==> src/rtl/up_ramcfg_nr_arb_if.sv <==
// Signal bundle for up_ramcfg_nr_arb: engine read ports, CPU access port and external RAM ports.
// The slave side is the arbiter; the master side is the surrounding engines, CPU and memory.
interface up_ramcfg_nr_arb_if #(
  parameter int G_ADDR  = 10,
  parameter int G_WIDTH = 32,
  parameter int G_NENG  = 2
);
  logic [G_NENG-1:0]        eng_re;
  logic [G_NENG*G_ADDR-1:0] eng_ra;
  logic [G_NENG-1:0]        eng_gnt;
  logic [G_NENG-1:0]        eng_rvld;
  logic [G_WIDTH-1:0]       eng_rdd;
  logic                     upen;
  logic                     upws;
  logic                     uprs;
  logic [G_ADDR-1:0]        upa;
  logic [G_WIDTH-1:0]       updi;
  logic [G_WIDTH-1:0]       updo;
  logic                     uprdy;
  logic                     omemwe;
  logic [G_ADDR-1:0]        omemwa;
  logic [G_WIDTH-1:0]       omemdi;
  logic                     omemre;
  logic [G_ADDR-1:0]        omemra;
  logic [G_WIDTH-1:0]       imemdo;

  modport master (
    output eng_re, eng_ra, upen, upws, uprs, upa, updi, imemdo,
    input  eng_gnt, eng_rvld, eng_rdd, updo, uprdy,
           omemwe, omemwa, omemdi, omemre, omemra
  );

  modport slave (
    input  eng_re, eng_ra, upen, upws, uprs, upa, updi, imemdo,
    output eng_gnt, eng_rvld, eng_rdd, updo, uprdy,
           omemwe, omemwa, omemdi, omemre, omemra
  );
endinterface

==> src/rtl/up_ramcfg_nr_arb.sv <==
// Shared RAM read arbiter: fixed-priority engine ports plus a CPU port with write bypass.
// Optional CPU starvation guard compiled in by `define UP_RAMCFG_STARVE_GUARD_EN.
module up_ramcfg_nr_arb #(
  parameter int G_ADDR   = 10,
  parameter int G_WIDTH  = 32,
  parameter int G_NENG   = 2,
  parameter int G_RDLAT  = 3,
  parameter int G_STARVE = 8
) (
  input logic               clk,
  input logic               rst,
  up_ramcfg_nr_arb_if.slave bus
);
  // state  | meaning
  // S_IDLE | no CPU read outstanding
  // S_PEND | CPU read strobed, still waiting for a memory read slot
  typedef enum logic {S_IDLE, S_PEND} state_t;

  localparam int L = G_RDLAT - 1;

  state_t             state_q, state_d;
  logic               cpu_wr, cpu_rd, cpu_srv, force_cpu;
  logic               any_re, eng_iss, issue, byp;
  logic [1:0]         gnt_idx;
  logic [G_NENG-1:0]  gnt_oh, rvld;
  logic [G_ADDR-1:0]  gnt_addr, rd_addr;

  logic [G_RDLAT-1:0] p_eng, p_cpu, p_byp;
  logic [1:0]         p_idx [G_RDLAT];
  logic [G_WIDTH-1:0] p_dat [G_RDLAT];
  logic               out_eng, out_cpu;
  logic [G_WIDTH-1:0] rd_src;

  assign cpu_wr = bus.upen & bus.upws;
  assign cpu_rd = bus.upen & (bus.uprs | (state_q == S_PEND));

`ifdef UP_RAMCFG_STARVE_GUARD_EN
  logic [7:0] starve_q;

  assign force_cpu = cpu_rd && (starve_q >= 8'(G_STARVE));

  always_ff @(posedge clk) begin
    if (rst)                    starve_q <= '0;
    else if (cpu_rd && !cpu_srv) starve_q <= (starve_q == 8'hFF) ? starve_q : starve_q + 8'd1;
    else                        starve_q <= '0;
  end
`else
  assign force_cpu = 1'b0;
`endif

  // descending scan so the lowest requesting index is the last one written
  always_comb begin
    gnt_oh   = '0;
    gnt_idx  = '0;
    gnt_addr = '0;
    any_re   = 1'b0;
    for (int i = G_NENG - 1; i >= 0; i--) begin
      if (bus.eng_re[i]) begin
        gnt_oh    = '0;
        gnt_oh[i] = 1'b1;
        gnt_idx   = 2'(i);
        gnt_addr  = bus.eng_ra[i*G_ADDR +: G_ADDR];
        any_re    = 1'b1;
      end
    end
  end

  assign eng_iss = any_re && !force_cpu;
  assign cpu_srv = cpu_rd && (force_cpu || !any_re || (gnt_addr == bus.upa));
  assign issue   = eng_iss || cpu_srv;
  assign rd_addr = eng_iss ? gnt_addr : bus.upa;
  assign byp     = issue && cpu_wr && (rd_addr == bus.upa);

  always_ff @(posedge clk) begin
    if (rst) state_q <= S_IDLE;
    else     state_q <= state_d;
  end

  always_comb begin
    state_d = state_q;
    case (state_q)
      S_IDLE:  if (cpu_rd && !cpu_srv) state_d = S_PEND;
      S_PEND:  if (!cpu_rd || cpu_srv) state_d = S_IDLE;
      default: state_d = S_IDLE;
    endcase
  end

  // stage 0 is loaded in the issue cycle; stage L lines up with imemdo
  always_ff @(posedge clk) begin
    if (rst) begin
      p_eng <= '0;
      p_cpu <= '0;
      p_byp <= '0;
      for (int i = 0; i < G_RDLAT; i++) begin
        p_idx[i] <= '0;
        p_dat[i] <= '0;
      end
    end else begin
      p_eng[0] <= eng_iss;
      p_cpu[0] <= cpu_srv || cpu_wr;
      p_byp[0] <= byp;
      p_idx[0] <= gnt_idx;
      p_dat[0] <= byp ? bus.updi : '0;
      for (int i = 1; i < G_RDLAT; i++) begin
        p_eng[i] <= p_eng[i-1];
        p_cpu[i] <= p_cpu[i-1];
        p_byp[i] <= p_byp[i-1];
        p_idx[i] <= p_idx[i-1];
        p_dat[i] <= p_dat[i-1];
      end
    end
  end

  assign out_eng = p_eng[L] & ~rst;
  assign out_cpu = p_cpu[L] & ~rst;
  assign rd_src  = p_byp[L] ? p_dat[L] : bus.imemdo;

  always_comb begin
    rvld = '0;
    for (int i = 0; i < G_NENG; i++) begin
      if (out_eng && (p_idx[L] == 2'(i))) rvld[i] = 1'b1;
    end
  end

  assign bus.eng_gnt  = (rst || force_cpu) ? '0 : gnt_oh;
  assign bus.eng_rvld = rvld;
  assign bus.eng_rdd  = (out_eng || out_cpu) ? rd_src : '0;
  assign bus.updo     = out_cpu ? rd_src : '0;
  assign bus.uprdy    = out_cpu;
  assign bus.omemwe   = cpu_wr & ~rst;
  assign bus.omemwa   = bus.upa;
  assign bus.omemdi   = bus.updi;
  assign bus.omemre   = issue & ~byp & ~rst;
  assign bus.omemra   = rd_addr;
endmodule
==> src/flat_wrapper.sv <==
// flat-port wrapper written by rule: the top's interface ports become plain ports
module up_ramcfg_nr_arb_flat 
#(
  parameter int G_ADDR   = 10,
  parameter int G_WIDTH  = 32,
  parameter int G_NENG   = 2,
  parameter int G_RDLAT  = 3,
  parameter int G_STARVE = 8
)
  (clk, rst, bus_eng_re, bus_eng_ra, bus_upen, bus_upws, bus_uprs, bus_upa, bus_updi, bus_imemdo, bus_eng_gnt, bus_eng_rvld, bus_eng_rdd, bus_updo, bus_uprdy, bus_omemwe, bus_omemwa, bus_omemdi, bus_omemre, bus_omemra);
  up_ramcfg_nr_arb_if #(.G_ADDR(G_ADDR), .G_WIDTH(G_WIDTH), .G_NENG(G_NENG)) bus_i ();
  input logic clk;
  input logic rst;
  input wire logic [$bits(bus_i.eng_re)-1:0] bus_eng_re;
  input wire logic [$bits(bus_i.eng_ra)-1:0] bus_eng_ra;
  input wire logic [$bits(bus_i.upen)-1:0] bus_upen;
  input wire logic [$bits(bus_i.upws)-1:0] bus_upws;
  input wire logic [$bits(bus_i.uprs)-1:0] bus_uprs;
  input wire logic [$bits(bus_i.upa)-1:0] bus_upa;
  input wire logic [$bits(bus_i.updi)-1:0] bus_updi;
  input wire logic [$bits(bus_i.imemdo)-1:0] bus_imemdo;
  output wire logic [$bits(bus_i.eng_gnt)-1:0] bus_eng_gnt;
  output wire logic [$bits(bus_i.eng_rvld)-1:0] bus_eng_rvld;
  output wire logic [$bits(bus_i.eng_rdd)-1:0] bus_eng_rdd;
  output wire logic [$bits(bus_i.updo)-1:0] bus_updo;
  output wire logic [$bits(bus_i.uprdy)-1:0] bus_uprdy;
  output wire logic [$bits(bus_i.omemwe)-1:0] bus_omemwe;
  output wire logic [$bits(bus_i.omemwa)-1:0] bus_omemwa;
  output wire logic [$bits(bus_i.omemdi)-1:0] bus_omemdi;
  output wire logic [$bits(bus_i.omemre)-1:0] bus_omemre;
  output wire logic [$bits(bus_i.omemra)-1:0] bus_omemra;
  assign bus_i.eng_re = bus_eng_re;
  assign bus_i.eng_ra = bus_eng_ra;
  assign bus_i.upen = bus_upen;
  assign bus_i.upws = bus_upws;
  assign bus_i.uprs = bus_uprs;
  assign bus_i.upa = bus_upa;
  assign bus_i.updi = bus_updi;
  assign bus_i.imemdo = bus_imemdo;
  assign bus_eng_gnt = bus_i.eng_gnt;
  assign bus_eng_rvld = bus_i.eng_rvld;
  assign bus_eng_rdd = bus_i.eng_rdd;
  assign bus_updo = bus_i.updo;
  assign bus_uprdy = bus_i.uprdy;
  assign bus_omemwe = bus_i.omemwe;
  assign bus_omemwa = bus_i.omemwa;
  assign bus_omemdi = bus_i.omemdi;
  assign bus_omemre = bus_i.omemre;
  assign bus_omemra = bus_i.omemra;
  up_ramcfg_nr_arb #(.G_ADDR(G_ADDR), .G_WIDTH(G_WIDTH), .G_NENG(G_NENG), .G_RDLAT(G_RDLAT), .G_STARVE(G_STARVE)) u_core (.clk(clk), .rst(rst), .bus(bus_i));
endmodule
==> config.mk <==
export PLATFORM = ihp-sg13g2
export DESIGN_NAME = up_ramcfg_nr_arb_flat
export DESIGN_NICKNAME = d
export VERILOG_FILES = /design/src/rtl/up_ramcfg_nr_arb_if.sv /design/src/rtl/up_ramcfg_nr_arb.sv /design/src/flat_wrapper.sv
export SDC_FILE = /design/constraint.sdc
export NUM_CORES = 1
export LEC_CHECK = 0
export ABC_CLOCK_PERIOD_IN_PS = 1100
export BUFFER_PORTS_ARGS = -buffer_cell sg13g2_buf_2
export CAP_MARGIN = 20
export CORE_ASPECT_RATIO = 1.1
export CORE_MARGIN = 22
export CORE_UTILIZATION = 45
export CTS_BUF_LIST = sg13g2_buf_8 sg13g2_buf_16
export CTS_CLUSTER_DIAMETER = 150
export DETAILED_ROUTE_END_ITERATION = 16
export GPL_ROUTABILITY_DRIVEN = 0
export PLACE_DENSITY = 0.78
export SLEW_MARGIN = 15
export SYNTH_ARGS = -nofsm -noshare
export SYNTH_HDL_FRONTEND = slang
export SYNTH_SLANG_ARGS = --single-unit
==> constraint.sdc <==
create_clock -name clk -period 1.1 [get_ports clk]
set_input_delay 0.165 -clock clk [delete_from_list [all_inputs] [get_ports clk]]
set_output_delay 0.165 -clock clk [all_outputs]
set_load 0.05 [all_outputs]
-- After elaboration in Yosys (flattened, before gate mapping)
Memory sizes are Yosys's and may differ from the RTL's.
Index checks and enable logic that the tools add are counted.
- output and inout bits: 123
- memories kept: 2
- word-level logic and storage cells: 69
- register bits: 10
- memory bits (writable): 102
- input port bits: 101
- memory list (memory ; words ; width ; read ports ; clocked after memory_dff ; wr ports ; line ; RTL):
    u_core.p_dat ; 3 ; 32 ; 3 ; 0 ; 3 ; up_ramcfg_nr_arb.sv:30 ; logic [G_WIDTH-1:0] p_dat [G_RDLAT];
    u_core.p_idx ; 3 ; 2 ; 3 ; 0 ; 3 ; up_ramcfg_nr_arb.sv:29 ; logic [1:0] p_idx [G_RDLAT];
- bitwise gates (word level): 17
- reduce and logical (&&, ||, !) cells: 15
- eq/ne operators: 3
- mux-type cells: 28
- operators by type and width (kind ; number):
    $mux 32 ; 7
    $mux 10 ; 3
    $eq 10x10->1 ; 2
    $mux 2 ; 6
    $mux 1 ; 11
    $and 1x1->1 ; 7
    $or 1x1->1 ; 7
    $logic_and 1x1->1 ; 6
    $logic_or 1x1->1 ; 5
    $logic_not 1->1 ; 3
    $not 1->1 ; 3
    $eq 2x1->1 const B ; 1
    $logic_not 2->1 ; 1
    $pmux 1 s2 ; 1

-- Depth between registers and ports, before layout
Gate-level depths: netlist (run 1).
- word-level depth: 11
- mapped depth: 10
- mapped depth without buffers: 6

-- Worst setup path after synthesis (run 1)
Ideal clock, no wire load.
- path kind: input to output
- from: in bus_eng_re[0]
- to: out bus_omemre
- stages on the path: 7
- path buffers: 1
- arrival: 1.280 ns
- required time: 0.935 ns
- setup slack: -0.345 ns
- cells stage by stage: buf_16 > nand3b_1 > a221oi_1 > nor4_2 > nand4_1 > o21ai_1 > a221oi_1
- cells in the longest elaborated chain, start to end: 10
- elaborated cells on any way between the ends: 14
- those cells by class: eq/ne: 2; mux: 3; bitwise: 3; reduce/logical: 6
- ends and longest elaborated chain (item ; line ; RTL):
    start, declared ; flat_wrapper.sv:14 ; input wire logic [$bits(bus_i.eng_re)-1:0] bus_eng_re;
    $mux 10 / $mux 1 (equally long branches) ; up_ramcfg_nr_arb.sv:58 ; if (bus.eng_re[i]) begin
    $eq 10x10->1 / $logic_not 1->1 (equally long branches) ; up_ramcfg_nr_arb.sv:69 ; assign cpu_srv = cpu_rd && (force_cpu || !any_re || (gnt_addr == bus.upa));
    $logic_or 1x1->1 ; up_ramcfg_nr_arb.sv:69 ;
    $logic_and 1x1->1 ; up_ramcfg_nr_arb.sv:69 ;
    $logic_or 1x1->1 ; up_ramcfg_nr_arb.sv:70 ; assign issue = eng_iss || cpu_srv;
    $logic_and 1x1->1 (2 in a row) ; up_ramcfg_nr_arb.sv:72 ; assign byp = issue && cpu_wr && (rd_addr == bus.upa);
    $not 1->1 ; up_ramcfg_nr_arb.sv:133 ; assign bus.omemre = issue & ~byp & ~rst;
    $and 1x1->1 (*) (2 in a row) ; up_ramcfg_nr_arb.sv:133 ;
    end, declared ; flat_wrapper.sv:30 ; output wire logic [$bits(bus_i.omemre)-1:0] bus_omemre;
Mark *: on every way between the ends. The rest lies on a longest branch, timed or not.

-- Worst setup path in the final report (run 1)
Ends and elaborated chain as after synthesis.

==> flow_summary.toml, run 1 <==
[sta]
finalSetupViolCount = 98
postLayoutSetupSlackWorst_ns = -0.307
tmin_final_ns = 1.41
final_min_period_over_clock_period = 1.28
timing.final.hold_violations = 0
final.setup_skew_ns = 0.00340
max_clk_rate_mhz = 711
slew-limit-headroom = 0.926
worst_hold_slack_ns = 0.0309
timing.final.max_slew_violations = 0
tightest_slew_ns = 0.185
grt_setup_unrepaired = "true"
drv_fanout = 1

[route]
drt_first_iter_violations = 274
detailroute.wirelength.metal4_um = 625
wire_per_inst_um = 26.7
wl_metal3_um = 9890
drt_pre_antenna_iters = 4
wl_metal2_um = 12700
vias = 4327
antenna_left = 0
detail_route.drc_violations = 0
wl_um = 23200
detail_route.vias_per_cell = 4.97

[global_routing]
number_of_global_route_vias_before_repair = 4501
tot_gr_track_use = 0.0856
antenna_violations_before_repair = 0
gr-total-overflow = 0
grt_max_degree = 17
grt_pass1_wl_um = 33500

[worst_hold_path]
min-delay-path-class = "input pin to flip-flop"
timing.hold.worst.start = "bus_updi[14]"
holdPathStages = 2
hold_path_end = "u_core.p_dat[0][14]$_SDFF_PP0_"

[cells_and_area]
fillCellCount = 788
antenna_cells_inserted = 0
fin_nets = 970
post-route-util = 0.736
post_route_cells_drive_above_1_share = 0.387
stdcell_count = 870
syn_to_final_growth_pct = 59.2

[floorplanning]
die_h_um = 195
design.die.area_sq_um = 35400
floorplan.initialDensity = 0.462
n_tap_cell = 0
design.core.area_sq_um = 20200
horizontal_die_dimension_um = 181
placement_rows = 39
pin_count = 224

[clock_tree]
clk_latency_ns = 0.29
number_of_cts_inserted_buffers = 17
post_cts_hold_buffer_count = 0
cts_sinks = 109
ctsRootBufferMaster = "sg13g2_buf_8"
path_clk_slew_ns = 0.03
htree_num_levels = 4
clock_tree.buffer_depth = 2
cts_tree = "built"

[placed_design]
place.detailed.instances = 840
place_ws_ns = -0.415
detailed_place_hpwl_um = 17200
portBuffers = 223

[synth]
synth_area_per_cell_sq_um = 18.6
synth_seq_area_share = 0.571
ys_ff_latch = 109
yosys_warnings = 3
post_synth_instance_area_sq_um = 9350
synthDistinctLibCells = 28
cell_type_with_the_highest_aggregate_area_in_the_netlist = "sg13g2_dfrbpq_1"
synthCells = 503
synth_largest_type_area_fraction = 0.571
post_synth_main_area_contributors = "sg13g2_dfrbpq_1 (57%), sg13g2_nor2b_1 (11%), sg13g2_and2_1 (7.5%), sg13g2_mux2_1 (6.2%), sg13g2_buf_1 (5.1%)"

[critical_path]
worst_path_max_delay_cell = "sg13g2_nand4_1"
critical_path.reg2reg.endpoint = "u_core.p_dat[0][5]$_SDFF_PP0_"
origin_of_the_critical_flop_to_flop_path = "u_core.state_q$_SDFF_PP0_"
crit_path_cell_trace = "buf_16 -> buf_16 -> nand3b_1 -> a21o_1 -> a22oi_1 -> nand4_1 -> o21ai_1 -> a221oi_1 -> buf_4"
critical-path-max-stage-delay_ns = 0.16
cp_data_required_time_ns = 0.94
reg2reg_slack_ns = 0.06
r2r.worst_path.cells = 7
worst-endpoint-arrival_ns = 1.24
critPathCaptureType = "output pin"
cp_max_fo = 8
setup.worst_path.start_class = "input pin"
crit_type = "input pin to output pin"
critPathMostFrequentCell = "sg13g2_buf_16"

[flow_run]
max_cap_violations = 0

[pwr]
irDropWorstVdd_mv = 7.41
power.leakage_nw = 510
power.density_nw_per_um2 = 652
fin_total_pwr_mw = 9.70

[run_status]
run_status = "complete, but fails checks"
failed_checks = "max-fanout violations, negative setup slack"
-- layout make-up --
cell class / count / area [sq um] / share of cell area
flip-flops and latches: 109 / 5340 / 0.359
clock inverters: 3 / 16.3 / 0.00110
repair buffers: 314 / 4560 / 0.307
multi-input cells: 313 / 3380 / 0.227
inverters: 5 / 39.9 / 0.00268
clock buffers: 17 / 749 / 0.0503
tie cells: 109 / 791 / 0.0531
-- power by group --
group	switching, mW	internal, mW
registers	0.00554	5.41
clock network	1.03	2.18
logic	0.593	0.479
-- worst max path at each step --
stage	endpoint	depth (start not counted)	from	slack (ns)
after global routing	bus_omemre	9	bus_eng_re[0]	-0.44
final	bus_omemre	9	bus_eng_re[0]	-0.31
after global placement	u_core.p_dat[0][1]$_SDFF_PP0_	10	bus_eng_re[0]	-0.32
after detailed placement	u_core.p_dat[0][5]$_SDFF_PP0_	10	bus_eng_re[0]	-0.42
after floorplan	bus_omemre	7	bus_eng_re[0]	-0.32
after CTS	bus_omemre	9	bus_eng_re[0]	-0.26
-- routing by layer --
layer	vias up	GRT usage	share of wire
Metal5	-	0	0
Metal4	0	0.000504	0.027
Metal3	92	0.128	0.43
Metal2	1948	0.226	0.55
Metal1	2287	-	-
-- critical path: cells and delay by family --
family	cells	cell delay (ns)
buf+inv	3	0.28
simple gates	2	0.28
compound gates	4	0.51
-- cell families (layout without fill, tap and decap cells) --
| logic type | after synthesis | after routing | share of synthesized area |
|---|---|---|---|
| compound gates | 43 | 43 | 0.0462 |
| xor+xnor | 5 | 5 | 0.00776 |
| buf+inv | 80 | 339 | 0.0842 |
| flops | 109 | 109 | 0.571 |
| mux | 32 | 32 | 0.0621 |
| other cells | 1 | 109 | 0.000776 |
| simple gates | 233 | 233 | 0.228 |
-- per-stage QoR --
step | setup TNS, ns | cell area, sq um
2_1_floorplan | -4.82 | 10300
3_3_place_gp | -11.74 | 12300
3_5_place_dp | -15.18 | 12300
4_1_cts | -7.47 | 14700
5_1_grt | -16.73 | 14900
6_report | -9.85 | 14900
-- cell usage after synthesis --
cell,n
sg13g2_nor2b_1,113
sg13g2_dfrbpq_1,109
sg13g2_and2_1,77
sg13g2_buf_1,66
sg13g2_mux2_1,32
sg13g2_o21ai_1,19
sg13g2_nand2_1,16
sg13g2_a21oi_1,14
sg13g2_nand3b_1,6
sg13g2_nor2_1,6
sg13g2_a221oi_1,5
sg13g2_inv_1,5
sg13g2_and3_1,4
sg13g2_buf_16,4
sg13g2_a21o_1,3
sg13g2_buf_8,3
sg13g2_nand3_1,3
sg13g2_xnor2_1,3
sg13g2_a22oi_1,2
sg13g2_buf_4,2
sg13g2_nand4_1,2
sg13g2_nor3_1,2
sg13g2_xor2_1,2
sg13g2_and4_1,1
sg13g2_nand2b_1,1
sg13g2_nor4_2,1
sg13g2_or2_1,1
sg13g2_tiehi,1
-- layout by cell type (no fill, tap or decap), types with 12 or more instances in the layout --
cell type        Yosys  routed
sg13g2_a21oi_1      14      12
sg13g2_and2_1       77      69
sg13g2_buf_1        66      45
sg13g2_buf_16        4      28
sg13g2_buf_2         0     157
sg13g2_buf_8         3      91
sg13g2_dfrbpq_1    109     108
sg13g2_mux2_1       32      32
sg13g2_nand2_1      16      13
sg13g2_nor2b_1     113      79
sg13g2_nor2b_2       0      34
sg13g2_o21ai_1      19      19
sg13g2_tiehi         1     109
-- state kept, by name (all words and copies together) (netlist names) --
signal and flops:
u_core.state_q 1, u_core.p_cpu 3, u_core.p_byp 3, u_core.p_eng 3, u_core.p_idx 3, u_core.p_dat 96
-- what timing repair did --
action                     in CTS  in global routing
pin swaps                      62                 16
hold endpoints to repair        0                  0
setup buffers                   8                  3
setup endpoints to repair     109                107
gates resized for setup       201                 26
No activity file was read; power rests on OpenSTA's default activity.
==> inputs of run 2 (changes only) <==
--- a/config.mk
+++ b/config.mk
@@ -8,14 +8,16 @@
 export ABC_CLOCK_PERIOD_IN_PS = 1100
 export BUFFER_PORTS_ARGS = -buffer_cell sg13g2_buf_2
 export CAP_MARGIN = 20
+export CELL_PAD_IN_SITES_DETAIL_PLACEMENT = 1
+export CELL_PAD_IN_SITES_GLOBAL_PLACEMENT = 2
 export CORE_ASPECT_RATIO = 1.1
 export CORE_MARGIN = 22
-export CORE_UTILIZATION = 45
+export CORE_UTILIZATION = 29
 export CTS_BUF_LIST = sg13g2_buf_8 sg13g2_buf_16
 export CTS_CLUSTER_DIAMETER = 150
 export DETAILED_ROUTE_END_ITERATION = 16
 export GPL_ROUTABILITY_DRIVEN = 0
-export PLACE_DENSITY = 0.78
+export PLACE_DENSITY_LB_ADDON = 0.1
 export SLEW_MARGIN = 15
 export SYNTH_ARGS = -nofsm -noshare
 export SYNTH_HDL_FRONTEND = slang
==> flow_summary.toml, run 2 (synthesis results as in run 1) <==
[run_status]
run_status = "complete, but fails checks"
failed_checks = "max-fanout violations, negative setup slack"

[cells_and_area]
largest_reg_flops = 96
fin_nets = 995
antenna_cells_inserted = 0
largest_register = "u_core.p_dat"
post_route_cells_drive_above_1_share = 0.372
mostFrequentLayoutCell = "sg13g2_buf_2"
layout.cell_area.non_filler_sq_um = 15200
syn_to_final_growth_pct = 62.5
layout_common_cells = "sg13g2_buf_2 (157), sg13g2_tiehi (109), sg13g2_dfrbpq_1 (108)"
fillCellCount = 2082

[route]
drt_pre_antenna_iters = 4
wl_metal3_um = 8810
vias = 4116
detail_route.drc_violations = 0
drt_first_iter_violations = 110
detailroute.wirelength.metal4_um = 72
wl_metal2_um = 13600
antenna_left = 0
detail_route.vias_per_cell = 4.60
routed.top_layer = "Metal4"
wl_um = 22500
wire_per_inst_um = 25.1

[worst_hold_path]
holdPathStages = 2
min-delay-path-class = "input pin to flip-flop"

[sta]
tightest_slew_ns = 0.189
finalSetupViolCount = 99
final.setup_skew_ns = 0.00659
grt_setup_unrepaired = "true"
timing.final.hold_violations = 0
final_min_period_over_clock_period = 1.25
setup-tns-final_ns = -9.51
max_clk_rate_mhz = 725
slew-limit-headroom = 0.925
postLayoutSetupSlackWorst_ns = -0.280
drv_fanout = 1
worst_hold_slack_ns = 0.0280
tmin_final_ns = 1.38
timing.final.max_slew_violations = 0

[floorplanning]
design.die.area_sq_um = 50000
design.core.area_sq_um = 31700
horizontal_die_dimension_um = 215
pin_count = 224
placement_rows = 49
die_h_um = 232
floorplan.initialDensity = 0.295
n_tap_cell = 0

[critical_path]
cp_max_fo = 6
critical-path-max-stage-delay_ns = 0.18
crit_type = "input pin to output pin"
r2r.worst_path.cells = 9
setup.worst_path.start_class = "input pin"
cp_data_required_time_ns = 0.94
reg2reg_slack_ns = -0.06
crit_path_cell_trace = "buf_16 -> buf_16 -> buf_1 -> buf_1 -> a21oi_1 -> o21ai_1 -> buf_1 -> nand2_1 -> o21ai_1 -> a221oi_1 -> buf_4"
worst_path_dominant_cell_family = "buffers and inverters"
worst_path_max_delay_cell = "sg13g2_buf_4"
worst-path-buf-inv = 6
critPathCaptureType = "output pin"
worst-endpoint-arrival_ns = 1.21
critPathMostFrequentCell = "sg13g2_buf_1"
worst-path-stages = 11

[global_routing]
gr-total-overflow = 0
grt_max_degree = 17
grt_pass1_wl_um = 32900
number_of_global_route_vias_before_repair = 4549
antenna_violations_before_repair = 0
tot_gr_track_use = 0.0593

[pwr]
power.leakage_nw = 1100
irDropWorstVdd_mv = 9.09
power.density_nw_per_um2 = 642

[clock_tree]
number_of_cts_inserted_buffers = 17
cts_tree = "built"
ctsRootBufferMaster = "sg13g2_buf_8"
htree_num_levels = 4
clock_tree.buffer_depth = 2
cts_sinks = 109
clk_latency_ns = 0.29
path_clk_slew_ns = 0.03

[placed_design]
portBuffers = 223
detailed_place_hpwl_um = 18700
place_area_sq_um = 12500

[flow_run]
max_cap_violations = 0
run 2: cell count changes in the layout (fill, tap and decap cells not counted), sizes merged:
cell / change
buf: +16
dlygate4sd3: +9
run 2: per-stage QoR:
| stage | total power, mW | setup WS [ns] | utilization | std cells |
|---|---|---|---|---|
| CTS | 9.80 | -0.332 | 0.458 | 888 |
| finish | 9.76 | -0.280 | 0.480 | 895 |
| floorplan | 6.06 | -0.319 | - | 611 |
| global placement | 6.38 | -0.618 | 0.396 | 853 |
| global route | 10.1 | -0.394 | 0.480 | 895 |
| detailed placement | 6.40 | -0.662 | 0.396 | 853 |
run 2: power by group:
part	internal [mW]	total (mW)	switching [mW]
Combinational	0.515	1.10	0.588
Clock	2.18	3.24	1.06
Sequential	5.41	5.41	0.00534
Total	8.10	9.76	1.65
run 2: area by class of cell:
type | count | area (sq um) | share of cell area
Sequential cell | 109 | 5340 | 0.352
Timing Repair Buffer | 339 | 4870 | 0.321
Multi-Input combinational cell | 313 | 3390 | 0.223
Tie cell | 109 | 791 | 0.0521
Clock buffer | 17 | 749 | 0.0493
Inverter | 5 | 32.7 | 0.00215
Clock inverter | 3 | 16.3 | 0.00107
run 2: metal layers:
metal   vias to the layer above  track usage
Metal1                     2336            -
Metal2                     1754        0.161
Metal3                       26       0.0838
Metal4                        0            0
Metal5                        -            0
run 2: what timing repair did:
action	4_1_cts	5_1_grt
endpoints found under the hold margin	1	8
pin swaps	21	18
gates resized for setup	144	65
setup endpoints to repair	113	112
setup buffers	23	9
hold buffers	1	8
run 2: path summary, 6_finish.rpt:
kind	startpoint	end
max	bus_eng_re[0]	bus_omemre
min	bus_updi[24]	u_core.p_dat[0][24]$_SDFF_PP0_
max reg2reg	u_core.state_q$_SDFF_PP0_	u_core.p_dat[0][9]$_SDFF_PP0_
min reg2reg	u_core.p_dat[0][20]$_SDFF_PP0_	u_core.p_dat[0][52]$_SDFF_PP0_
==> inputs of run 3 (changes only) <==
--- a/config.mk
+++ b/config.mk
@@ -5,14 +5,14 @@
 export SDC_FILE = /design/constraint.sdc
 export NUM_CORES = 1
 export LEC_CHECK = 0
-export ABC_CLOCK_PERIOD_IN_PS = 1100
+export ABC_CLOCK_PERIOD_IN_PS = 1700
 export BUFFER_PORTS_ARGS = -buffer_cell sg13g2_buf_2
 export CAP_MARGIN = 20
 export CELL_PAD_IN_SITES_DETAIL_PLACEMENT = 1
 export CELL_PAD_IN_SITES_GLOBAL_PLACEMENT = 2
 export CORE_ASPECT_RATIO = 1.1
 export CORE_MARGIN = 22
-export CORE_UTILIZATION = 29
+export CORE_UTILIZATION = 34
 export CTS_BUF_LIST = sg13g2_buf_8 sg13g2_buf_16
 export CTS_CLUSTER_DIAMETER = 150
 export DETAILED_ROUTE_END_ITERATION = 16
==> constraint.sdc (replaced) <==
create_clock -name clk -period 1.7 [get_ports clk]
set_input_delay 0.255 -clock clk [delete_from_list [all_inputs] [get_ports clk]]
set_output_delay 0.255 -clock clk [all_outputs]
set_load 0.05 [all_outputs]
==> flow_summary.toml, run 3 (synthesis results as in run 1) <==
[route]
wire_per_inst_um = 25.1
antenna_left = 0
detail_route.vias_per_cell = 4.57
drt_first_iter_violations = 113
drt_pre_antenna_iters = 4
wl_um = 20800
vias = 3778
detail_route.drc_violations = 0

[floorplanning]
die_h_um = 218
design.core.area_sq_um = 26900
horizontal_die_dimension_um = 202
n_tap_cell = 0
placement_rows = 45
design.die.area_sq_um = 44100
floorplan.initialDensity = 0.348
pin_count = 224

[pwr]
fin_total_pwr_mw = 6.18
power.leakage_nw = 881
power.density_nw_per_um2 = 481
irDropWorstVdd_mv = 6.44

[cells_and_area]
mostFrequentLayoutCell = "sg13g2_buf_2"
antenna_cells_inserted = 0
layout.cell_area.non_filler_sq_um = 12800
post_route_cells_drive_above_1_share = 0.316
largest_register = "u_core.p_dat"
layout_common_cells = "sg13g2_buf_2 (220), sg13g2_nor2b_1 (112), sg13g2_dfrbpq_1 (109), sg13g2_tiehi (109), sg13g2_and2_1 (77)"
fin_nets = 927
largest_reg_flops = 96
fillCellCount = 1866
syn_to_final_growth_pct = 37.3

[clock_tree]
number_of_cts_inserted_buffers = 17
path_clk_slew_ns = 0.03
htree_num_levels = 4
ctsRootBufferMaster = "sg13g2_buf_8"
clk_latency_ns = 0.29
cts_tree = "built"
cts_sinks = 109
clock_tree.buffer_depth = 2

[global_routing]
tot_gr_track_use = 0.0625
globalRoute.busiestLayer = "Metal2"
gr-total-overflow = 0
grt.metal4_usage = 0
routing_usage_on_metal2 = 0.172
grt_use_metal3 = 0.0877
grt_pass1_wl_um = 30800
grt_max_degree = 17
number_of_global_route_vias_before_repair = 4091
antenna_violations_before_repair = 0

[placed_design]
place_ws_ns = -0.0620
detailed_place_hpwl_um = 17700
place_area_sq_um = 11900
portBuffers = 223

[sta]
grt_setup_unrepaired = "false"
drv_fanout = 1
timing.final.max_slew_violations = 0
max_clk_rate_mhz = 625
slew-limit-headroom = 0.910
worst_hold_slack_ns = 0.116
timing.final.hold_violations = 0
postLayoutSetupSlackWorst_ns = 0.101
final_min_period_over_clock_period = 0.941
final.setup_skew_ns = 0.00267
tightest_slew_ns = 0.226
setup-tns-final_ns = 0
tmin_final_ns = 1.60
finalSetupViolCount = 0

[critical_path]
critPathCaptureType = "output pin"
cp_max_fo = 6
crit_type = "input pin to output pin"
cp_data_required_time_ns = 1.44
worst-endpoint-arrival_ns = 1.34
setup.worst_path.start_class = "input pin"

[worst_hold_path]
min-delay-path-class = "input pin to flip-flop"

[run_status]
run_status = "complete, but fails checks"
failed_checks = "max-fanout violations"

[flow_run]
max_cap_violations = 0
run 3: metal layers:
metal | share of wire | routed length (um)
Metal2 | 0.61 | 12800
Metal3 | 0.38 | 7930
Metal4 | 0.0047 | 97
Metal5 | 0 | 0
run 3: worst max-delay path, stage by stage:
cell and delay [ns]:
sg13g2_buf_8 0.07, sg13g2_buf_1 0.13, sg13g2_nand2_2 0.08, sg13g2_a21o_1 0.12
sg13g2_a22oi_1 0.10, sg13g2_nand4_1 0.19, sg13g2_o21ai_1 0.16, sg13g2_a221oi_1 0.11
sg13g2_buf_4 0.13
run 3: layout make-up:
class	instances	area, sq um	share of cell area
Clock buffer	17	749	0.0583
Multi-Input combinational cell	313	3230	0.251
Timing Repair Buffer	271	2690	0.210
Clock inverter	3	16.3	0.00127
Sequential cell	109	5340	0.416
Inverter	5	27.2	0.00212
Tie cell	109	791	0.0616
run 3: what timing repair did:
action | in CTS | in global routing
pin swaps | 4 | 7
hold endpoints to repair | 0 | 0
endpoints found under the setup margin | 1 | 1
setup buffers | 1 | 0
resized for setup | 3 | 14
hold buffers | 0 | 0
cloned | 0 | 0
run 3: final timing paths:
| check | from | to | slack [ns] | cells past startpoint |
|---|---|---|---|---|
| min reg2reg | u_core.p_dat[0][36]$_SDFF_PP0_ | u_core.p_dat[0][68]$_SDFF_PP0_ | 0.26 | 1 |
| max | bus_eng_re[0] | bus_omemre | 0.10 | 9 |
| max reg2reg | u_core.state_q$_SDFF_PP0_ | u_core.p_dat[0][30]$_SDFF_PP0_ | 0.60 | 7 |
| min | bus_updi[15] | u_core.p_dat[0][15]$_SDFF_PP0_ | 0.12 | 2 |
run 3: power breakdown:
part,internal (mW),switching [mW]
combinational,0.224,0.350
clock,1.41,0.694
sequential,3.50,0.00341
total,5.13,1.05
run 3: through the flow:
step           utilization  cells
2_1_floorplan            -    611
3_3_place_gp         0.444    806
3_5_place_dp         0.444    806
4_1_cts              0.473    827
5_1_grt              0.478    827
6_report             0.478    827
